--- src/rtl/power_alu_ctrl_pkg.sv ---
// Shared encodings for the power ALU controller: opcodes, FSM states and
// result-mux selects.
package power_alu_pkg;

  localparam int ALU_WIDTH = 8;

  typedef enum logic [1:0] {
    OP_ADD = 2'b00,
    OP_SUB = 2'b01,
    OP_MUL = 2'b10,
    OP_POW = 2'b11
  } op_e;

  typedef enum logic [1:0] {
    S_IDLE     = 2'b00,
    S_EXEC     = 2'b01,
    S_POW_LOOP = 2'b10,
    S_DONE     = 2'b11
  } state_e;

  localparam logic [1:0] SEL_SUM  = 2'b00;
  localparam logic [1:0] SEL_DIFF = 2'b01;
  localparam logic [1:0] SEL_PROD = 2'b10;

  function automatic logic [1:0] op_to_sel(input op_e op);
    case (op)
      OP_ADD:  return SEL_SUM;
      OP_SUB:  return SEL_DIFF;
      default: return SEL_PROD;
    endcase
  endfunction

endpackage

--- src/rtl/power_alu_ctrl_if.sv ---
// Command/result bundle between the command source (master) and the
// power ALU controller (slave).
interface power_alu_ctrl_if #(parameter int WIDTH = 8);
  logic                    start;
  logic [1:0]              op;
  logic signed [WIDTH-1:0] a;
  logic signed [WIDTH-1:0] b;
  logic                    busy;
  logic                    done;
  logic signed [WIDTH-1:0] result;
  logic [1:0]              mux_ctrl;

  modport master (output start, op, a, b, input busy, done, result, mux_ctrl);
  modport slave  (input start, op, a, b, output busy, done, result, mux_ctrl);
endinterface

--- src/rtl/power_alu_ctrl_alumux.sv ---
// 3-way result selector: sum, difference or product.
module alumux
  import power_alu_pkg::*;
#(
  parameter int WIDTH = ALU_WIDTH
) (
  output logic [WIDTH-1:0] s,
  input  logic [1:0]       ctrl,
  input  logic [WIDTH-1:0] a,
  input  logic [WIDTH-1:0] b,
  input  logic [WIDTH-1:0] c
);

  always_comb begin
    s = '0;
    case (ctrl)
      SEL_SUM:  s = a;
      SEL_DIFF: s = b;
      SEL_PROD: s = c;
      default:  s = '0;
    endcase
  end

endmodule

--- src/rtl/power_alu_ctrl.sv ---
// Multi-cycle controller for the 8-bit signed ALU: single-cycle ADD/SUB/MUL
// and iterated-multiply POW, with start/busy/done handshake.
//
// state      | meaning
// S_IDLE     | waiting for start, operands latched on acceptance
// S_EXEC     | ADD/SUB/MUL result captured from the mux
// S_POW_LOOP | one settle cycle, then acc <= acc*a once per exponent count
// S_DONE     | one-cycle done pulse, back to idle
module power_alu_ctrl
  import power_alu_pkg::*;
#(
  parameter int WIDTH = ALU_WIDTH,
  parameter int CNT_W = 8
) (
  input logic               clk,
  input logic               rst_n,
  power_alu_ctrl_if.slave   bus
);

  localparam logic signed [WIDTH-1:0] ONE = 1;

  state_e                  state;
  logic signed [WIDTH-1:0] a_q, b_q, acc;
  logic [CNT_W-1:0]        cnt;
  logic                    pow_settle;
  logic signed [WIDTH-1:0] sum, diff, prod, mul_y, mux_s;

  assign sum   = a_q + b_q;
  assign diff  = a_q - b_q;
  assign mul_y = (state == S_POW_LOOP) ? acc : b_q;
  // Low WIDTH bits of the signed product are the same as those of the full 2*WIDTH product.
  assign prod  = a_q * mul_y;

  alumux #(.WIDTH(WIDTH)) u_alumux (
    .s    (mux_s),
    .ctrl (bus.mux_ctrl),
    .a    (sum),
    .b    (diff),
    .c    (prod)
  );

  always_ff @(posedge clk or negedge rst_n) begin
    if (!rst_n) begin
      state        <= S_IDLE;
      a_q          <= '0;
      b_q          <= '0;
      acc          <= '0;
      cnt          <= '0;
      pow_settle   <= 1'b0;
      bus.busy     <= 1'b0;
      bus.done     <= 1'b0;
      bus.result   <= '0;
      bus.mux_ctrl <= SEL_SUM;
    end else begin
      bus.done <= 1'b0;
      case (state)
        S_IDLE: begin
          if (bus.start) begin
            a_q <= bus.a;
            b_q <= bus.b;
            if (op_e'(bus.op) == OP_POW) begin
              acc <= ONE;
              if (bus.b == '0) begin
                bus.result <= ONE;
                bus.done   <= 1'b1;
                state      <= S_DONE;
              end else begin
                cnt          <= CNT_W'(bus.b);
                pow_settle   <= 1'b1;
                bus.busy     <= 1'b1;
                bus.mux_ctrl <= SEL_PROD;
                state        <= S_POW_LOOP;
              end
            end else begin
              bus.busy     <= 1'b1;
              bus.mux_ctrl <= op_to_sel(op_e'(bus.op));
              state        <= S_EXEC;
            end
          end
        end
        S_EXEC: begin
          bus.result   <= mux_s;
          bus.mux_ctrl <= SEL_SUM;
          bus.busy     <= 1'b0;
          bus.done     <= 1'b1;
          state        <= S_DONE;
        end
        S_POW_LOOP: begin
          // First loop cycle lets the product select settle before accumulating.
          if (pow_settle) begin
            pow_settle <= 1'b0;
          end else begin
            acc <= mux_s;
            cnt <= cnt - 1'b1;
            if (cnt == CNT_W'(1)) begin
              bus.result   <= mux_s;
              bus.mux_ctrl <= SEL_SUM;
              bus.busy     <= 1'b0;
              bus.done     <= 1'b1;
              state        <= S_DONE;
            end
          end
        end
        default: begin
          state <= S_IDLE;
        end
      endcase
    end
  end

endmodule

--- src/flat_wrapper.sv ---
// flat-port wrapper written by rule: the top's interface ports become plain ports
module power_alu_ctrl_flat import power_alu_pkg::*;
#(
  parameter int WIDTH = ALU_WIDTH,
  parameter int CNT_W = 8
)
  (clk, rst_n, bus_start, bus_op, bus_a, bus_b, bus_busy, bus_done, bus_result, bus_mux_ctrl);
  power_alu_ctrl_if #(.WIDTH(WIDTH)) bus_i ();
  input logic clk;
  input logic rst_n;
  input wire logic [$bits(bus_i.start)-1:0] bus_start;
  input wire logic [$bits(bus_i.op)-1:0] bus_op;
  input wire logic [$bits(bus_i.a)-1:0] bus_a;
  input wire logic [$bits(bus_i.b)-1:0] bus_b;
  output wire logic [$bits(bus_i.busy)-1:0] bus_busy;
  output wire logic [$bits(bus_i.done)-1:0] bus_done;
  output wire logic [$bits(bus_i.result)-1:0] bus_result;
  output wire logic [$bits(bus_i.mux_ctrl)-1:0] bus_mux_ctrl;
  assign bus_i.start = bus_start;
  assign bus_i.op = bus_op;
  assign bus_i.a = bus_a;
  assign bus_i.b = bus_b;
  assign bus_busy = bus_i.busy;
  assign bus_done = bus_i.done;
  assign bus_result = bus_i.result;
  assign bus_mux_ctrl = bus_i.mux_ctrl;
  power_alu_ctrl #(.WIDTH(WIDTH), .CNT_W(CNT_W)) u_core (.clk(clk), .rst_n(rst_n), .bus(bus_i));
endmodule
--- config.mk ---
export PLATFORM = ihp-sg13g2
export DESIGN_NAME = power_alu_ctrl_flat
export DESIGN_NICKNAME = d
export VERILOG_FILES = /design/src/rtl/power_alu_ctrl_pkg.sv /design/src/rtl/power_alu_ctrl_if.sv /design/src/rtl/power_alu_ctrl_alumux.sv /design/src/rtl/power_alu_ctrl.sv /design/src/flat_wrapper.sv
export SDC_FILE = /design/constraint.sdc
export NUM_CORES = 1
export LEC_CHECK = 0
export ABC_AREA = 1
export BUFFER_PORTS_ARGS = -buffer_cell sg13g2_buf_4
export CAP_MARGIN = 10
export CELL_PAD_IN_SITES_DETAIL_PLACEMENT = 1
export CELL_PAD_IN_SITES_GLOBAL_PLACEMENT = 1
export CORE_MARGIN = 18
export CORE_UTILIZATION = 47
export DETAILED_ROUTE_END_ITERATION = 6
export GPL_TIMING_DRIVEN = 0
export HOLD_SLACK_MARGIN = 0.15
export PLACE_DENSITY = 0.89
export SLEW_MARGIN = 20
export SYNTH_ARGS = -nofsm -noshare
export SYNTH_HDL_FRONTEND = slang
export SYNTH_SLANG_ARGS = --single-unit
--- constraint.sdc ---
create_clock -name clk -period 2.15 [get_ports clk]
set_input_delay 0.43 -clock clk [delete_from_list [all_inputs] [get_ports clk]]
set_output_delay 0.43 -clock clk [all_outputs]
set_load 0.01 [all_outputs]
--- ihp-sg13g2_excerpts/config.mk ---
# Excerpt of ihp-sg13g2/config.mk
# The design's config.mk overrides what is set with ?=.
export DONT_USE_CELLS += \
sg13g2_lgcp_1 \
sg13g2_sighold \
sg13g2_slgcp_1 \
sg13g2_dfrbp_2
export CORE_MARGIN ?= 17.5
export PLACE_DENSITY ?= 0.65
export MIN_ROUTING_LAYER    ?= Metal2
export MAX_ROUTING_LAYER    ?= Metal5
--- ihp-sg13g2_excerpts/tech.lef ---
# Excerpt of ihp-sg13g2/lef/sg13g2_tech.lef
LAYER Metal2
  TYPE ROUTING ;
  DIRECTION VERTICAL ;
  PITCH 0.48 ;
  WIDTH 0.20 ;
END Metal2
LAYER Metal3
  TYPE ROUTING ;
  DIRECTION HORIZONTAL ;
  PITCH 0.42 ;
  WIDTH 0.20 ;
END Metal3
LAYER Metal4
  TYPE ROUTING ;
  DIRECTION VERTICAL ;
  PITCH 0.48 ;
  WIDTH 0.20 ;
END Metal4
LAYER Metal5
  TYPE ROUTING ;
  DIRECTION HORIZONTAL ;
  PITCH 0.42 ;
  WIDTH 0.20 ;
END Metal5
# Excerpt of ihp-sg13g2/lef/sg13g2_stdcell.lef
SITE CoreSite
  CLASS CORE ;
  SIZE 0.48 BY 3.78 ;
END CoreSite
--- ihp-sg13g2_excerpts/setRC.tcl ---
# Excerpt of ihp-sg13g2/setRC.tcl
# kohm/um and pF/um, for estimates until the routed wires are extracted.
set_layer_rc -layer Metal2 -resistance 2.53519E-03 -capacitance 1.69121E-04
set_layer_rc -layer Metal3 -resistance 1.54329E-03 -capacitance 1.82832E-04
set_layer_rc -layer Metal4 -resistance 6.31424E-04 -capacitance 1.66454E-04
set_layer_rc -layer Metal5 -resistance 6.84051E-04 -capacitance 8.57431E-05
set_wire_rc -signal -resistance 2.07259E-03 -capacitance 1.73072E-04
set_wire_rc -clock -resistance 2.48603E-03 -capacitance 1.44812E-04
--- ihp-sg13g2_excerpts/cells.lib ---
/* Parts of the Liberty data used for synthesis and timing (excerpt, values as in the source).
   Cells: for some kinds of gate, the type with the most instances after synthesis of the first run.
   It also covers part of the worst setup path after layout of the first run. Delay tables are given
   for some arcs of that path. Other cells, attributes and tables are omitted. */
/* ihp-sg13g2/lib/sg13g2_stdcell_typ_1p20V_25C.lib */
library (sg13g2_stdcell_typ_1p20V_25C) {
  delay_model : table_lookup;
  capacitive_load_unit (1,pf);
  leakage_power_unit : "1pW";
  time_unit : "1ns";
  voltage_unit : "1V";
  nom_temperature : 25;
  nom_voltage : 1.2;
  operating_conditions (sg13g2_stdcell_typ_1p20V_25C) {
    process : 1;
    temperature : 25;
    voltage : 1.2;
  }
  lu_table_template (TIMING_DELAY_7x7ds1) {
    variable_1 : input_net_transition;
    variable_2 : total_output_net_capacitance;
  }
  cell (sg13g2_a21oi_2) {
    area : 14.5152;
    pin (Y) {
      direction : "output";
      function : "!((A1*A2)+B1)";
      max_capacitance : 0.6;
      timing () {
        related_pin : "A1";
        timing_sense : negative_unate;
        timing_type : combinational;
        cell_rise (TIMING_DELAY_7x7ds1) {
          index_1 ("0.0186, 0.0966, 0.174, 0.3294, 0.6408, 1.263, 2.5074");
          index_2 ("0.001, 0.0468, 0.078, 0.1296, 0.216, 0.36, 0.6");
          values ( \
            "0.0426892, 0.17852, 0.269002, 0.418546, 0.668609, 1.08553, 1.78121", \
            "0.0672979, 0.210893, 0.301835, 0.45173, 0.702437, 1.11971, 1.81559", \
            "0.0802396, 0.238021, 0.330107, 0.480263, 0.7311, 1.14825, 1.84389", \
            "0.0951889, 0.285704, 0.384, 0.537452, 0.789222, 1.20678, 1.90207", \
            "0.110399, 0.361723, 0.476112, 0.64425, 0.905577, 1.32634, 2.02224", \
            "0.124845, 0.46811, 0.612654, 0.813549, 1.10723, 1.55231, 2.25791", \
            "0.1438, 0.608124, 0.804323, 1.06648, 1.4228, 1.93615, 2.69882" \
          );
        }
      }
    }
    pin (A1) {
      direction : "input";
      capacitance : 0.00581304;
      rise_capacitance : 0.00575811;
      fall_capacitance : 0.00586796;
    }
    pin (A2) {
      direction : "input";
      capacitance : 0.00608028;
      rise_capacitance : 0.00617136;
      fall_capacitance : 0.0059892;
    }
    pin (B1) {
      direction : "input";
      capacitance : 0.00564011;
      rise_capacitance : 0.00578165;
      fall_capacitance : 0.00549856;
    }
  }
  cell (sg13g2_dfrbpq_1) {
    area : 48.9888;
    cell_leakage_power : 510.516;
    pin (Q) {
      direction : "output";
      function : "IQ";
      max_capacitance : 0.3;
    }
    pin (CLK) {
      direction : "input";
      capacitance : 0.00276968;
      rise_capacitance : 0.00296935;
      fall_capacitance : 0.00253673;
    }
    pin (D) {
      direction : "input";
      capacitance : 0.00141962;
      rise_capacitance : 0.00140953;
      fall_capacitance : 0.00142972;
    }
    pin (RESET_B) {
      direction : "input";
      capacitance : 0.00508666;
      rise_capacitance : 0.00509659;
      fall_capacitance : 0.00507838;
    }
    ff (IQ,IQN) {
      clear : "RESET_B'";
      clocked_on : "CLK";
      next_state : "D";
    }
  }
  cell (sg13g2_dfrbpq_2) {
    area : 50.8032;
    pin (Q) {
      direction : "output";
      function : "IQ";
      max_capacitance : 0.6;
      timing () {
        related_pin : "CLK";
        timing_sense : non_unate;
        timing_type : rising_edge;
        cell_fall (TIMING_DELAY_7x7ds1) {
          index_1 ("0.0186, 0.0966, 0.174, 0.3294, 0.6408, 1.263, 2.5074");
          index_2 ("0.001, 0.0468, 0.078, 0.1296, 0.216, 0.36, 0.6");
          values ( \
            "0.166796, 0.229169, 0.264228, 0.321604, 0.417295, 0.576601, 0.841756", \
            "0.204373, 0.266674, 0.301771, 0.359087, 0.454836, 0.614001, 0.879566", \
            "0.229688, 0.291984, 0.327085, 0.384473, 0.480137, 0.639458, 0.904642", \
            "0.266348, 0.328652, 0.363775, 0.42114, 0.516847, 0.676008, 0.941281", \
            "0.317347, 0.379652, 0.414753, 0.472102, 0.567793, 0.727, 0.992259", \
            "0.386113, 0.448498, 0.483598, 0.540978, 0.636648, 0.795895, 1.06114", \
            "0.47277, 0.535037, 0.570129, 0.627507, 0.723248, 0.882508, 1.14765" \
          );
        }
      }
    }
    pin (CLK) {
      direction : "input";
      capacitance : 0.00277906;
      rise_capacitance : 0.00297907;
      fall_capacitance : 0.00254571;
    }
    pin (D) {
      direction : "input";
      capacitance : 0.00142328;
      rise_capacitance : 0.00141333;
      fall_capacitance : 0.00143324;
    }
    pin (RESET_B) {
      direction : "input";
      capacitance : 0.00513072;
      rise_capacitance : 0.00514108;
      fall_capacitance : 0.00512209;
    }
    ff (IQ,IQN) {
      clear : "RESET_B'";
      clocked_on : "CLK";
      next_state : "D";
    }
  }
  cell (sg13g2_inv_1) {
    area : 5.4432;
    cell_leakage_power : 63.0032;
    pin (Y) {
      direction : "output";
      function : "!(A)";
      max_capacitance : 0.3;
    }
    pin (A) {
      direction : "input";
      capacitance : 0.00286745;
      rise_capacitance : 0.0029192;
      fall_capacitance : 0.00281571;
    }
  }
  cell (sg13g2_nand2_1) {
    area : 7.2576;
    cell_leakage_power : 81.2456;
    pin (Y) {
      direction : "output";
      function : "!(A*B)";
      max_capacitance : 0.3;
    }
    pin (A) {
      direction : "input";
      capacitance : 0.00288593;
      rise_capacitance : 0.00292764;
      fall_capacitance : 0.00284422;
    }
    pin (B) {
      direction : "input";
      capacitance : 0.00297812;
      rise_capacitance : 0.00309603;
      fall_capacitance : 0.0028602;
    }
  }
  cell (sg13g2_nor2_1) {
    area : 7.2576;
    cell_leakage_power : 82.9235;
    pin (Y) {
      direction : "output";
      function : "!(A+B)";
      max_capacitance : 0.3;
    }
    pin (A) {
      direction : "input";
      capacitance : 0.00304068;
      rise_capacitance : 0.00301218;
      fall_capacitance : 0.00306918;
    }
    pin (B) {
      direction : "input";
      capacitance : 0.00291906;
      rise_capacitance : 0.00299277;
      fall_capacitance : 0.00284534;
    }
  }
  cell (sg13g2_o21ai_1) {
    area : 9.072;
    cell_leakage_power : 126.64;
    pin (Y) {
      direction : "output";
      function : "!((A1+A2)*B1)";
      max_capacitance : 0.3;
    }
    pin (A1) {
      direction : "input";
      capacitance : 0.00337155;
      rise_capacitance : 0.00346418;
      fall_capacitance : 0.00327892;
    }
    pin (A2) {
      direction : "input";
      capacitance : 0.0033406;
      rise_capacitance : 0.00352754;
      fall_capacitance : 0.00315366;
    }
    pin (B1) {
      direction : "input";
      capacitance : 0.00320963;
      rise_capacitance : 0.00329962;
      fall_capacitance : 0.00311964;
    }
  }
  cell (sg13g2_xor2_1) {
    area : 14.5152;
    pin (X) {
      direction : "output";
      function : "(A^B)";
      max_capacitance : 0.3;
      timing () {
        related_pin : "A";
        timing_sense : non_unate;
        timing_type : combinational;
        cell_rise (TIMING_DELAY_7x7ds1) {
          index_1 ("0.0186, 0.0966, 0.174, 0.3294, 0.6408, 1.263, 2.5074");
          index_2 ("0.001, 0.0234, 0.039, 0.0648, 0.108, 0.18, 0.3");
          values ( \
            "0.0587262, 0.190667, 0.281033, 0.430612, 0.680061, 1.09616, 1.78968", \
            "0.0873396, 0.223767, 0.314427, 0.463875, 0.714426, 1.13037, 1.82499", \
            "0.10485, 0.25163, 0.343049, 0.492722, 0.74283, 1.15994, 1.85282", \
            "0.127758, 0.300664, 0.397706, 0.550393, 0.801358, 1.21805, 1.91175", \
            "0.154445, 0.379118, 0.491523, 0.658243, 0.918036, 1.33772, 2.03193", \
            "0.183137, 0.490165, 0.631198, 0.829968, 1.12138, 1.56462, 2.26822", \
            "0.221332, 0.636975, 0.82863, 1.08519, 1.44022, 1.95075, 2.71033" \
          );
        }
      }
    }
    pin (A) {
      direction : "input";
      capacitance : 0.00574527;
      rise_capacitance : 0.00581365;
      fall_capacitance : 0.00567688;
    }
    pin (B) {
      direction : "input";
      capacitance : 0.00513561;
      rise_capacitance : 0.00521677;
      fall_capacitance : 0.00505445;
    }
  }
}
== Word-level counts from Yosys, hierarchy flattened ==
Cells that the tools add are included.

* Muxes and demuxes: 45
* Reduce and logical (&&, ||, !) cells: 13
* Multiply operators: 1
* Equality and inequality tests: 14
* Add/sub/neg operators: 3

{| class="wikitable"
|+ Operators with widths
! cell !! count
|-
| $mux W8 || 13
|-
| $pmux W8 S3 || 2
|-
| $pmux W8 S2 || 2
|-
| $mux W2 || 9
|-
| $mux W1 || 13
|-
| $pmux W2 S3 || 2
|-
| $reduce_and A5 Y1 || 2
|-
| $add A8 B8 Y8 || 1
|-
| $eq A8 B1 Y1 const B || 1
|-
| $logic_not A8 Y1 || 1
|-
| $mul A8 B8 Y8 || 1
|-
| $ne A2 B2 Y1 const B || 4
|-
| $reduce_and A4 Y1 || 2
|-
| $sub A8 B1 Y8 const B || 1
|-
| $sub A8 B8 Y8 || 1
|-
| $eq A2 B1 Y1 const B || 3
|-
| $eq A2 B2 Y1 const B || 3
|-
| $logic_not A2 Y1 || 3
|-
| $pmux W1 S3 || 2
|-
| $reduce_and A6 Y1 || 1
|-
| $ne A2 B1 Y1 const B || 2
|-
| $pmux W2 S2 || 1
|-
| $ne A3 B3 Y1 const B || 1
|-
| $reduce_and A3 Y1 || 1
|-
| other kinds (4) || 4
|}

* Logic and storage cells: 86
* Bits in registers: 47
* Bits of input ports: 21
* Output and inout bits: 12

== Depth between registers and ports, before layout ==
Gate-level depths: netlist of the first run.

* Depth in word-level cells: 7
* Depth in mapped cells: 25
* Depth with buffers taken out: 24

== By module ==
From an unflattened synthesis of the first run, not the netlist that was laid out.

* Cells, all modules: 597
* Area total of the unflattened synthesis: 7166.8 sq um

{| class="wikitable"
|+ Modules (own cells, without submodules)
! module !! area an instance (sq um) !! times used !! sequential area each (sq um) !! cells an instance
|-
| power_alu_ctrl || 6818.4 || 1 || 2302.5 || 559
|-
| alumux || 348.4 || 1 || 0.0 || 38
|}

== Worst setup path after synthesis of the first run ==
No wires, ideal clock.

* Path kind: flip-flop to flip-flop
* Start: register u_core.state[1]
* End: register u_core.acc[7]
* Cell stages (with the launch flop): 22
* Required time: 2.033 ns
* Library setup time: 0.117 ns
* Setup slack: 0.208 ns
* Period minus slack after synthesis: 1.942 ns
* Buffers on the path: 2
* Arrival time: 1.825 ns
* Cell sequence: dfrbpq_1 > buf_8 > inv_4 > nor2_2 > buf_4 > nand2_2 > nand2_2 > nand2_1 > xor2_1 > xnor2_1 > xor2_1 > nand2b_2 > nand2_2 > nand2_1 > a21oi_1 > nand3_1 > a21oi_2 > or2_1 > nand2_2 > nand2_2 > nand2_2 > nand2_1

* Longest elaborated chain between the ends: 6
* Elaborated cells between the ends (all ways): 12
* Those cells by class: mul: 1; eq/ne: 4; mux: 4; reduce/logical: 3

{| class="wikitable"
|+ RTL lines
! what !! line !! text
|-
| start, declared || power_alu_ctrl.sv:22 || <nowiki>state_e state;</nowiki>
|-
| start signal, assigned || power_alu_ctrl.sv:44 || <nowiki>state <= S_IDLE;</nowiki>
|-
| start signal, assigned || power_alu_ctrl.sv:66 || <nowiki>state <= S_DONE;</nowiki>
|-
| start signal, assigned || power_alu_ctrl.sv:72 || <nowiki>state <= S_POW_LOOP;</nowiki>
|-
| $eq A2 B2 Y1 || power_alu_ctrl.sv:30, power_alu_ctrl.sv:56 ||
|-
| $mux W8 || power_alu_ctrl.sv:30 || <nowiki>assign mul_y = (state == S_POW_LOOP) ? acc : b_q;</nowiki>
|-
| $mul A8 B8 Y8 || power_alu_ctrl.sv:32 || <nowiki>assign prod = a_q * mul_y;</nowiki>
|-
| $pmux W8 S3 || power_alu_ctrl_alumux.sv:16 || <nowiki>case (ctrl)</nowiki>
|-
| $mux W8 || power_alu_ctrl.sv:90 || <nowiki>if (pow_settle) begin</nowiki>
|-
| $pmux W8 S2 || power_alu_ctrl.sv:56 || <nowiki>case (state)</nowiki>
|-
| end signal, assigned || power_alu_ctrl.sv:93 || <nowiki>acc <= mux_s;</nowiki>
|-
| end, declared || power_alu_ctrl.sv:23 || <nowiki>logic signed [WIDTH-1:0] a_q, b_q, acc;</nowiki>
|}

Parallel ways exist; a longest one is shown, timed or not. The select of a mux whose other input is x is not followed.
A chain may end at the register's enable or synchronous reset.

== Worst setup path in the final report of the first run ==
* Start: register u_core.state[0]
* End: register, netlist name u_core.bus.result[7]

* Longest elaborated chain between the ends: 7
* Elaborated cells between the ends (all ways): 16
* Those cells by class: mul: 1; eq/ne: 7; mux: 5; reduce/logical: 3

{| class="wikitable"
|+ RTL lines
! what !! line !! text
|-
| $eq A2 B2 Y1 || power_alu_ctrl.sv:30, power_alu_ctrl.sv:56 ||
|-
| $mux W8 || power_alu_ctrl.sv:30 ||
|-
| $mul A8 B8 Y8 || power_alu_ctrl.sv:32 ||
|-
| $pmux W8 S3 || power_alu_ctrl_alumux.sv:16 ||
|-
| $mux W8 || power_alu_ctrl.sv:95 || <nowiki>if (cnt == CNT_W'(1)) begin</nowiki>
|-
| $mux W8 || power_alu_ctrl.sv:90 ||
|-
| $pmux W8 S3 || power_alu_ctrl.sv:56 ||
|}

Parallel ways exist; a longest one is shown, timed or not. The select of a mux whose other input is x is not followed.

== Cells and area after synthesis of the first run, for the excerpt's cell types ==
{| class="wikitable"
|+ Instances and area
! cell type !! count !! area of all instances (sq um)
|-
| nand2_1 || 110 || 798.3
|-
| inv_1 || 63 || 342.9
|-
| nor2_1 || 51 || 370.1
|-
| dfrbpq_1 || 47 || 2302.5
|-
| o21ai_1 || 44 || 399.2
|-
| xor2_1 || 17 || 246.8
|-
| a21oi_2 || 4 || 58.1
|-
| other types (23) || 201 || 2144.4
|-
| all cells || 537 || 6662.2
|}

== Cell delays on the worst setup path of the routed design of the first run ==
Loads are pin plus wire capacitance. Wire resistance can move a delay away from a plain table lookup.

* Path kind: flip-flop to flip-flop
* Launch clock arrival: 0.2294 ns

{| class="wikitable"
|+ Arc by arc
! cell type !! timing arc !! edges !! wire delay to the input (ns) !! slew at the input (ns) !! load (pF) !! cell delay (ns) !! arrival at the output (ns)
|-
| dfrbpq_2 || CLK->Q || rise->fall || 0.0000 || 0.0513 || 0.0473 || 0.2449 || 0.4743
|-
| nor2_2 || A->Y || fall->rise || 0.0009 || 0.0817 || 0.0209 || 0.1227 || 0.5979
|-
| buf_8 || A->X || rise->rise || 0.0002 || 0.1042 || 0.0232 || 0.1048 || 0.7029
|-
| buf_16 || A->X || rise->rise || 0.0004 || 0.0285 || 0.0302 || 0.0664 || 0.7697
|-
| nand2_2 || A->Y || rise->fall || 0.0007 || 0.0217 || 0.0092 || 0.0468 || 0.8171
|-
| nand2_2 || A->Y || fall->rise || 0.0001 || 0.0415 || 0.0357 || 0.0809 || 0.8981
|-
| nand2_2 || A->Y || rise->fall || 0.0012 || 0.0871 || 0.0110 || 0.0719 || 0.9711
|-
| xor2_1 || A->X || fall->rise || 0.0001 || 0.0540 || 0.0112 || 0.1326 || 1.1038
|-
| xnor2_1 || A->Y || rise->rise || 0.0001 || 0.1171 || 0.0145 || 0.1706 || 1.2746
|-
| xnor2_1 || B->Y || rise->rise || 0.0002 || 0.1492 || 0.0092 || 0.1428 || 1.4176
|-
| buf_1 || A->X || rise->rise || 0.0000 || 0.1182 || 0.0062 || 0.1041 || 1.5217
|-
| nand3_1 || A->Y || rise->fall || 0.0001 || 0.0375 || 0.0096 || 0.1035 || 1.6252
|-
| nand3_1 || B->Y || fall->rise || 0.0001 || 0.1026 || 0.0091 || 0.0876 || 1.7130
|-
| nand3_1 || C->Y || rise->fall || 0.0000 || 0.0658 || 0.0093 || 0.1239 || 1.8369
|-
| buf_2 || A->X || fall->fall || 0.0001 || 0.1032 || 0.0078 || 0.1088 || 1.9458
|-
| a21oi_2 || A1->Y || fall->rise || 0.0001 || 0.0278 || 0.0117 || 0.0776 || 2.0235
|-
| buf_1 || A->X || rise->rise || 0.0001 || 0.0765 || 0.0064 || 0.0904 || 2.1140
|-
| a21oi_2 || B1->Y || rise->fall || 0.0001 || 0.0370 || 0.0098 || 0.0361 || 2.1501
|-
| or2_1 || B->X || fall->fall || 0.0001 || 0.0531 || 0.0069 || 0.1174 || 2.2676
|-
| nand2_2 || A->Y || fall->rise || 0.0000 || 0.0389 || 0.0161 || 0.0490 || 2.3166
|-
| nand2_2 || A->Y || rise->fall || 0.0004 || 0.0509 || 0.0160 || 0.0721 || 2.3891
|-
| nand2_2 || A->Y || fall->rise || 0.0002 || 0.0623 || 0.0043 || 0.0366 || 2.4260
|-
| nand2_1 || A->Y || rise->fall || 0.0000 || 0.0386 || 0.0024 || 0.0420 || 2.4680
|}

* Arrival time: 2.4680 ns
* Required time: 2.2605 ns
* Setup slack: -0.2075 ns

==> key figures, run 1 <==
Die
  • IO Pins: 33
  • Tapcell Cnt: 0
  • Area of the core: 0.0139 mm²
  • Row Count: 31
  • Full die area: 0.0240 mm²
  • Die height: 155 µm
  • Initial core utilization: 0.480
  • Die width: around 160 µm

Setup path
  • Setup CP Type: reg2reg
  • Top delay family on crit path: simple AND/OR/NAND/NOR gates
  • Buf/Inv on CP: 5
  • Slowest CP cell: dfrbpq_2
  • Reg2Reg Depth: 22
  • Reg2reg start: u_core.state[0]$_DFFE_PN0P_
  • Crit path cell chain: nor2_2 > buf_8 > buf_16 > nand2_2 > nand2_2 > nand2_2 > xor2_1 > xnor2_1 > xnor2_1 > buf_1 > nand3_1 > nand3_1 > nand3_1 > buf_2 > a21oi_2 > buf_1 > a21oi_2 > or2_1 > nand2_2 > nand2_2 > nand2_2 > nand2_1
  • Critical path arrival: roughly 2.5 ns
  • Top cell by count, worst path: nand2_2
  • CP startpoint kind: register
  • Crit end category: register
  • Largest stage delay on the critical path: 0.24 ns
  • CP max FO: 6
  • Worst path required time: 2.26 ns
  • R2r endpoint: u_core.bus.result[7]$_DFFE_PN0P_
  • Worst R2R Setup Slack: -0.21 ns

Layout
  • Finished Layout Cells: around 650
  • Area grow syn2layout: 19.8%
  • Final #Nets: 674
  • Fillers: 1,066
  • Commonest non-fill, non-tap cell in the layout: nand2_1
  • Share of cells above drive strength 1: 0.196
  • Ant diodes: 0
  • Most frequent cells in the layout: 92 x nand2_1, 71 x buf_1, 63 x inv_1

Flow run
  • Max_cap viols: 0

STA
  • RSZ-0062 raised after global routing: true
  • Final Hold Fails: 0
  • Count of final setup violators: 8
  • Fmax achieved: 424 MHz
  • Fin Clk Skew: 0.00852 ns
  • Slew Limit Headroom: 0.852
  • Minimum clock period: 2.36 ns
  • Worst Max-Slew Pin Slew: 0.371 ns
  • Final worst slack: -0.207 ns
  • Final period util: 1.10
  • Max-slew violations: 0
  • Max-fanout violation count: 0

Synthesis
  • Syn Nets: 558
  • Synthesis Warnings: 1
  • Synthesized instance count: 537
  • Synth Area per Inst: about 12 µm²
  • #FFs+latches synth: 47
  • Yosys cell types: 30
  • Cell area after synthesis: about 0.0067 mm²
  • Sequential share of the synthesized area: 0.346

Place
  • Count of input and output buffers: 32
  • Post-Place Cells: 583
  • Final HPWL DP: 12.3 mm
  • Placer Congestion: 0.477

CTS
  • Clock Latency Late Sink: 0.23 ns
  • CTS tree: built
  • H-tree Lvls: 3
  • CTS Buf Count: 9
  • Clock Tree Buf Depth: 2
  • Clk sink count: 47
  • Clock root cell: buf_4
  • Clock Pin Slew Worst Setup and Hold Paths: 0.05 ns

GRT
  • Grt peak-use layer: Metal2
  • GR Util Metal2: 0.253
  • Global-route usage over all layers: 0.0924
  • First-pass GRT wire length: 25.6 mm
  • Total congestion overflow: 0
  • Pin count of the biggest net entering global routing: 9
  • GR Util Metal4: 0.00307
  • GR Util Metal3: 0.129
  • Initial antenna violation count: 0
  • Vias in the first global route: 4,003

Detailed routing
  • Routed vias/inst: 6.01
  • 1st-pass router iterations: 4
  • Residual DRC: 0
  • Initial drt markers: 267
  • ANT nets after route: 0
  • DR WL/cell: 25.2 µm
  • Via count: 3,919
  • Final wirelength: 16.4 mm

Run status
  • Outcome: finished with violations
  • Failing checks: negative setup slack

Hold path
  • Hold EP: u_core.pow_settle$_DFFE_PN0P_
  • Worst min path class: reg2reg
  • Hold_sp: u_core.pow_settle$_DFFE_PN0P_
  • Min-Delay Path Depth: 2
==> per-layer routing <==
layer	vias up	share of wire	routed length, µm
Metal5	-	0.0014	23
Metal4	3	0.042	686
Metal3	108	0.38	6180
Metal2	1814	0.58	9550
Metal1	1994	-	-
==> worst max path at each step <==
stage                           startpoint                          endpoint  slack (ns)  cells after the start
2_1_floorplan  u_core.state[1]$_DFFE_PN0P_         u_core.acc[7]$_DFFE_PN0P_        0.21                     21
3_3_place_gp   u_core.state[1]$_DFFE_PN0P_         u_core.acc[6]$_DFFE_PN0P_       -0.07                     20
3_5_place_dp   u_core.state[1]$_DFFE_PN0P_         u_core.acc[6]$_DFFE_PN0P_       -0.44                     21
4_1_cts        u_core.state[1]$_DFFE_PN0P_         u_core.acc[6]$_DFFE_PN0P_       -0.14                     21
5_1_grt        u_core.state[0]$_DFFE_PN0P_         u_core.acc[7]$_DFFE_PN0P_       -0.43                     22
6_report       u_core.state[0]$_DFFE_PN0P_  u_core.bus.result[7]$_DFFE_PN0P_       -0.21                     22
==> kinds of logic (layout without fill, tap and decap cells) <==
| group | after synthesis | in the layout | synth area share |
|---|---|---|---|
| xor+xnor | 45 | 45 | 0.0980 |
| compound gates | 95 | 95 | 0.136 |
| simple gates | 268 | 268 | 0.334 |
| buf+inv | 79 | 194 | 0.0784 |
| mux | 3 | 3 | 0.00817 |
| flops | 47 | 47 | 0.346 |
==> sequential cells by signal, summed over array words and instances (netlist names) <==
signal               cells
u_core.a_q               8
u_core.acc               8
u_core.b_q               8
u_core.bus.busy          1
u_core.bus.done          1
u_core.bus.mux_ctrl      2
u_core.bus.result        8
u_core.cnt               8
u_core.pow_settle        1
u_core.state             2
==> stage by stage <==
stage	setup TNS [ns]	utilization	setup slack (ns)	hold WS (ns)	instance area (µm²)
CTS	-0.718	0.561	-0.144	0.288	7790
global placement	-0.373	0.513	-0.0707	0.273	7130
floorplan	0	-	0.208	0.260	6660
finish	-1.21	0.574	-0.207	0.287	7980
global route	-3.03	0.574	-0.426	0.308	7980
detailed placement	-2.83	0.520	-0.439	0.274	7230
==> what timing repair did <==
action	in CTS	in global routing
hold buffers	0	0
gates resized for setup	26	18
pin swaps	26	31
setup buffers	38	24
setup endpoints to repair	8	17
==> synth_stat cells, drive strengths merged <==
master / number / area share
dfrbpq: 47 / 0.35
nand3b: 4 / 0.0076
nand2: 138 / 0.17
mux2: 3 / 0.0082
or2: 1 / 0.0014
nand2b: 17 / 0.024
a21oi: 41 / 0.059
nor2: 55 / 0.062
buf: 11 / 0.019
nand3: 36 / 0.049
a22oi: 7 / 0.011
xnor2: 28 / 0.061
and2: 2 / 0.0027
a21o: 3 / 0.0057
nor2b: 3 / 0.0041
nor3: 9 / 0.012
inv: 68 / 0.059
nor4: 3 / 0.0049
xor2: 17 / 0.037
o21ai: 44 / 0.060
==> area by class of cell <==
| class | instances | area [µm²] | share of cell area |
|---|---|---|---|
| clock inverters | 1 | 5.44 | 0.000682 |
| multi-input cells | 411 | 3950 | 0.495 |
| clock buffers | 9 | 131 | 0.0164 |
| plain buffers | 9 | 99.8 | 0.0125 |
| flip-flops and latches | 47 | 2310 | 0.289 |
| repair buffers | 107 | 1090 | 0.137 |
| inverters | 68 | 396 | 0.0496 |
==> worst register-to-register path, delay by kind of cell, from the launching register on <==
| family | cells | stage delay [ns] |
|---|---|---|
| simple gates | 12 | 0.95 |
| buf+inv | 5 | 0.48 |
| xor+xnor | 3 | 0.44 |
| flops | 1 | 0.24 |
| compound gates | 2 | 0.12 |
Power of run 1 is left out: the tool's default activity adds up to more than one toggle a clock period on the data nets, which glitch-free logic cannot reach.
==> run 2, diff against run 1 <==
--- a/config.mk
+++ b/config.mk
@@ -16,7 +16,9 @@
 export GPL_TIMING_DRIVEN = 0
 export HOLD_SLACK_MARGIN = 0.15
 export PLACE_DENSITY = 0.89
+export REMOVE_ABC_BUFFERS = 1
 export SLEW_MARGIN = 20
 export SYNTH_ARGS = -nofsm -noshare
 export SYNTH_HDL_FRONTEND = slang
+export SYNTH_HIERARCHICAL = 1
 export SYNTH_SLANG_ARGS = --single-unit
==> constraint.sdc (replaced) <==
create_clock -name clk -period 2.5 [get_ports clk]
set_input_delay 0.5 -clock clk [delete_from_list [all_inputs] [get_ports clk]]
set_output_delay 0.5 -clock clk [all_outputs]
set_load 0.01 [all_outputs]
==> run 2 against run 1 <==
  * The run still ends with negative setup slack unresolved
  * Worst setup slack improved by 0.15 ns
  * Cell area up 2.7%
  * Clock skew fell by 0.0016 ns
  * Via count is 6.6% higher
  * Critical path type unchanged
  * Highest routed layer is now Metal4
==> key figures, run 2 <==
Setup path
  • Reg2reg start: u_core/state[0]$_DFFE_PN0P_
  • CP startpoint kind: register
  • Crit end category: register
  • Setup CP Type: reg2reg
  • R2r endpoint: u_core/bus.result[7]$_DFFE_PN0P_
  • Worst path required time: 2.60 ns
  • Reg2Reg Depth: 25
  • CP max FO: 6
  • Worst R2R Setup Slack: -0.06 ns
  • Critical path arrival: ~2.7 ns

Run status
  • Failing checks: negative setup slack
  • Outcome: finished with violations

Place
  • Post-DP Area: around 0.0076 mm²
  • Pre-CTS WS: -0.470 ns
  • Final HPWL DP: ~13 mm
  • Placer Congestion: 0.462
  • Count of input and output buffers: 32

Synthesis
  • Synth top area share: 0.321
  • Synth Flop Type: dfrbpq_1
  • Yosys cell types: 34
  • Synth top area cells: dfrbpq_1 32%, nand2_1 13%, nand3_1 8.2%
  • Synthesis Warnings: 5
  • Leading cell types by count after synthesis: 132 x nand2_1, 78 x inv_1, 65 x nand3_1
  • Cell area after synthesis: 0.00717 mm²
  • Synth area leader: dfrbpq_1
  • Synthesized instance count: between 500 and 600
  • Sequential share of the synthesized area: 0.321
  • Top-count cell post-synth: nand2_1
  • Synth Area per Inst: 12.0 µm²
  • #FFs+latches synth: 47

STA
  • Count of final setup violators: 2
  • Max-fanout violation count: 0
  • Minimum clock period: 2.56 ns
  • Final Hold Fails: 0
  • Fmax achieved: ~390 MHz
  • Worst Max-Slew Pin Slew: 0.271 ns
  • RSZ-0062 raised after global routing: true
  • Final period util: 1.02
  • Setup_tns: -0.0816 ns
  • Fin Clk Skew: 0.00691 ns
  • Slew Limit Headroom: 0.892
  • Max-slew violations: 0
  • Final worst slack: -0.0557 ns

CTS
  • Clock Tree Buf Depth: 2
  • Clock Pin Slew Worst Setup and Hold Paths: 0.05 ns
  • Clk sink count: 47
  • CTS Buf Count: 9
  • CTS tree: built
  • Clock Latency Late Sink: ~0.23 ns
  • Post-CTS Hold Buffers: 0
  • Clock root cell: buf_4
  • H-tree Lvls: 3

Layout
  • Area grow syn2layout: 14.4%
  • Commonest non-fill, non-tap cell in the layout: nand2_1
  • Final #Nets: 707
  • Share of cells above drive strength 1: 0.188
  • Fillers: 1,129
  • Ant diodes: 0
  • Final design utilization: 0.552
  • Most frequent cells in the layout: 116 x nand2_1, 78 x inv_1, 65 x nand3_1
  • Cell area after layout: between 0.008 and 0.009 mm²

Hold path
  • Worst min path class: reg2reg
  • Hold_sp: u_core/pow_settle$_DFFE_PN0P_
  • Min-Delay Path Depth: 2
  • Hold EP: u_core/pow_settle$_DFFE_PN0P_

GRT
  • Pin count of the biggest net entering global routing: 9
  • Total congestion overflow: 0
  • Vias in the first global route: 3,979
  • First-pass GRT wire length: 25.4 mm
  • Global-route usage over all layers: 0.0857
  • Initial antenna violation count: 0

Detailed routing
  • Routed vias/inst: between 6 and 7
  • DR WL/cell: 25.3 µm
  • ANT nets after route: 0
  • Initial drt markers: about 200
  • Routed wl Metal4: around 1.0 mm
  • Via count: roughly 4,200
  • Metal3 WL: 6.00 mm
  • Final wirelength: 17.3 mm
  • Residual DRC: 0
  • Metal2 wire length: 10.3 mm
  • 1st-pass router iterations: 4

Die
  • Full die area: 0.0254 mm²
  • Die width: 159 µm
  • Initial core utilization: 0.482
  • Tapcell Cnt: 0
  • Area of the core: around 0.015 mm²
  • Row Count: 32
  • IO Pins: 33
  • Die height: approximately 160 µm

Flow run
  • Max_cap viols: 0
run 2: cell types whose count changed after synthesis, moves of 7 or more:
cell,change
nand3_1,+29
nand2_1,+22
o21ai_1,+16
inv_1,+15
a21oi_1,-13
nor2_1,-11
nand2b_1,-8
nand2_2,+7
run 2: worst max-delay path, cell delays in order, from the launching register on:
cell      delay [ns]
dfrbpq_2        0.21
inv_4           0.04
nand2_2         0.07
buf_8           0.10
buf_16          0.07
nand2_2         0.04
nand2_2         0.13
nand2_2         0.06
xor2_1          0.19
inv_1           0.08
nand2_2         0.04
nand3_1         0.13
nand3_1         0.08
buf_2           0.10
nand3_1         0.11
nand3_1         0.09
nand3_1         0.12
a21oi_2         0.13
inv_2           0.04
nand2_2         0.03
nand3_1         0.10
nand2_2         0.07
nand3_1         0.10
nand3_1         0.10
nand3_1         0.12
o21ai_1         0.07
run 2: worst max-delay path by stage:
stage	start	end	depth (start not counted)	slack, ns
final	u_core/state[0]$_DFFE_PN0P_	u_core/bus.result[7]$_DFFE_PN0P_	25	-0.06
after floorplan	u_core/state[1]$_DFFE_PN0P_	u_core/bus.result[7]$_DFFE_PN0P_	22	0.35
after global routing	u_core/state[0]$_DFFE_PN0P_	u_core/acc[6]$_DFFE_PN0P_	22	-0.25
after CTS	u_core/state[0]$_DFFE_PN0P_	u_core/bus.result[7]$_DFFE_PN0P_	26	0.01
after detailed placement	u_core/state[1]$_DFFE_PN0P_	u_core/acc[7]$_DFFE_PN0P_	25	-0.47
after global placement	u_core/state[1]$_DFFE_PN0P_	u_core/bus.result[7]$_DFFE_PN0P_	21	-0.17
run 2: final cells by class:
class                   instances  area, µm²  area share
flip-flops and latches         47       2310       0.281
multi-input cells             449       4260       0.519
clock buffers                   9        131      0.0159
clock inverters                 1       5.44    0.000664
inverters                      85        484      0.0591
repair buffers                 94       1010       0.124
run 2: metrics by stage:
step	std cells	hold WS, ns
after floorplan	581	0.275
after global placement	613	0.287
after detailed placement	639	0.293
after CTS	662	0.308
after global routing	685	0.330
final	685	0.305
run 2: layer usage:
metal   vias to the layer above  track usage  part of all wire
Metal1                     2103            -                 -
Metal2                     1932        0.248              0.59
Metal3                      143        0.108              0.35
Metal4                        0      0.00533             0.059
Metal5                        -            0                 0
run 2: kinds of logic after synthesis:
kind of cell / Yosys count / share of synthesized area
XOR/XNOR: 48 / 0.0972
buffers and inverters: 101 / 0.0954
AO/OA/AOI/OAI: 93 / 0.122
multiplexers: 1 / 0.00253
AND/OR/NAND/NOR: 307 / 0.361
flip-flops: 47 / 0.321
run 2: timing repair:
item / in CTS / in global routing
setup endpoints to repair: 6 / 6
pin swaps: 7 / 34
gates resized for setup: 15 / 23
setup buffers: 13 / 24
hold endpoints to repair: 0 / 0
gates cloned: 0 / 0
Power of run 2 is left out for the same reason.
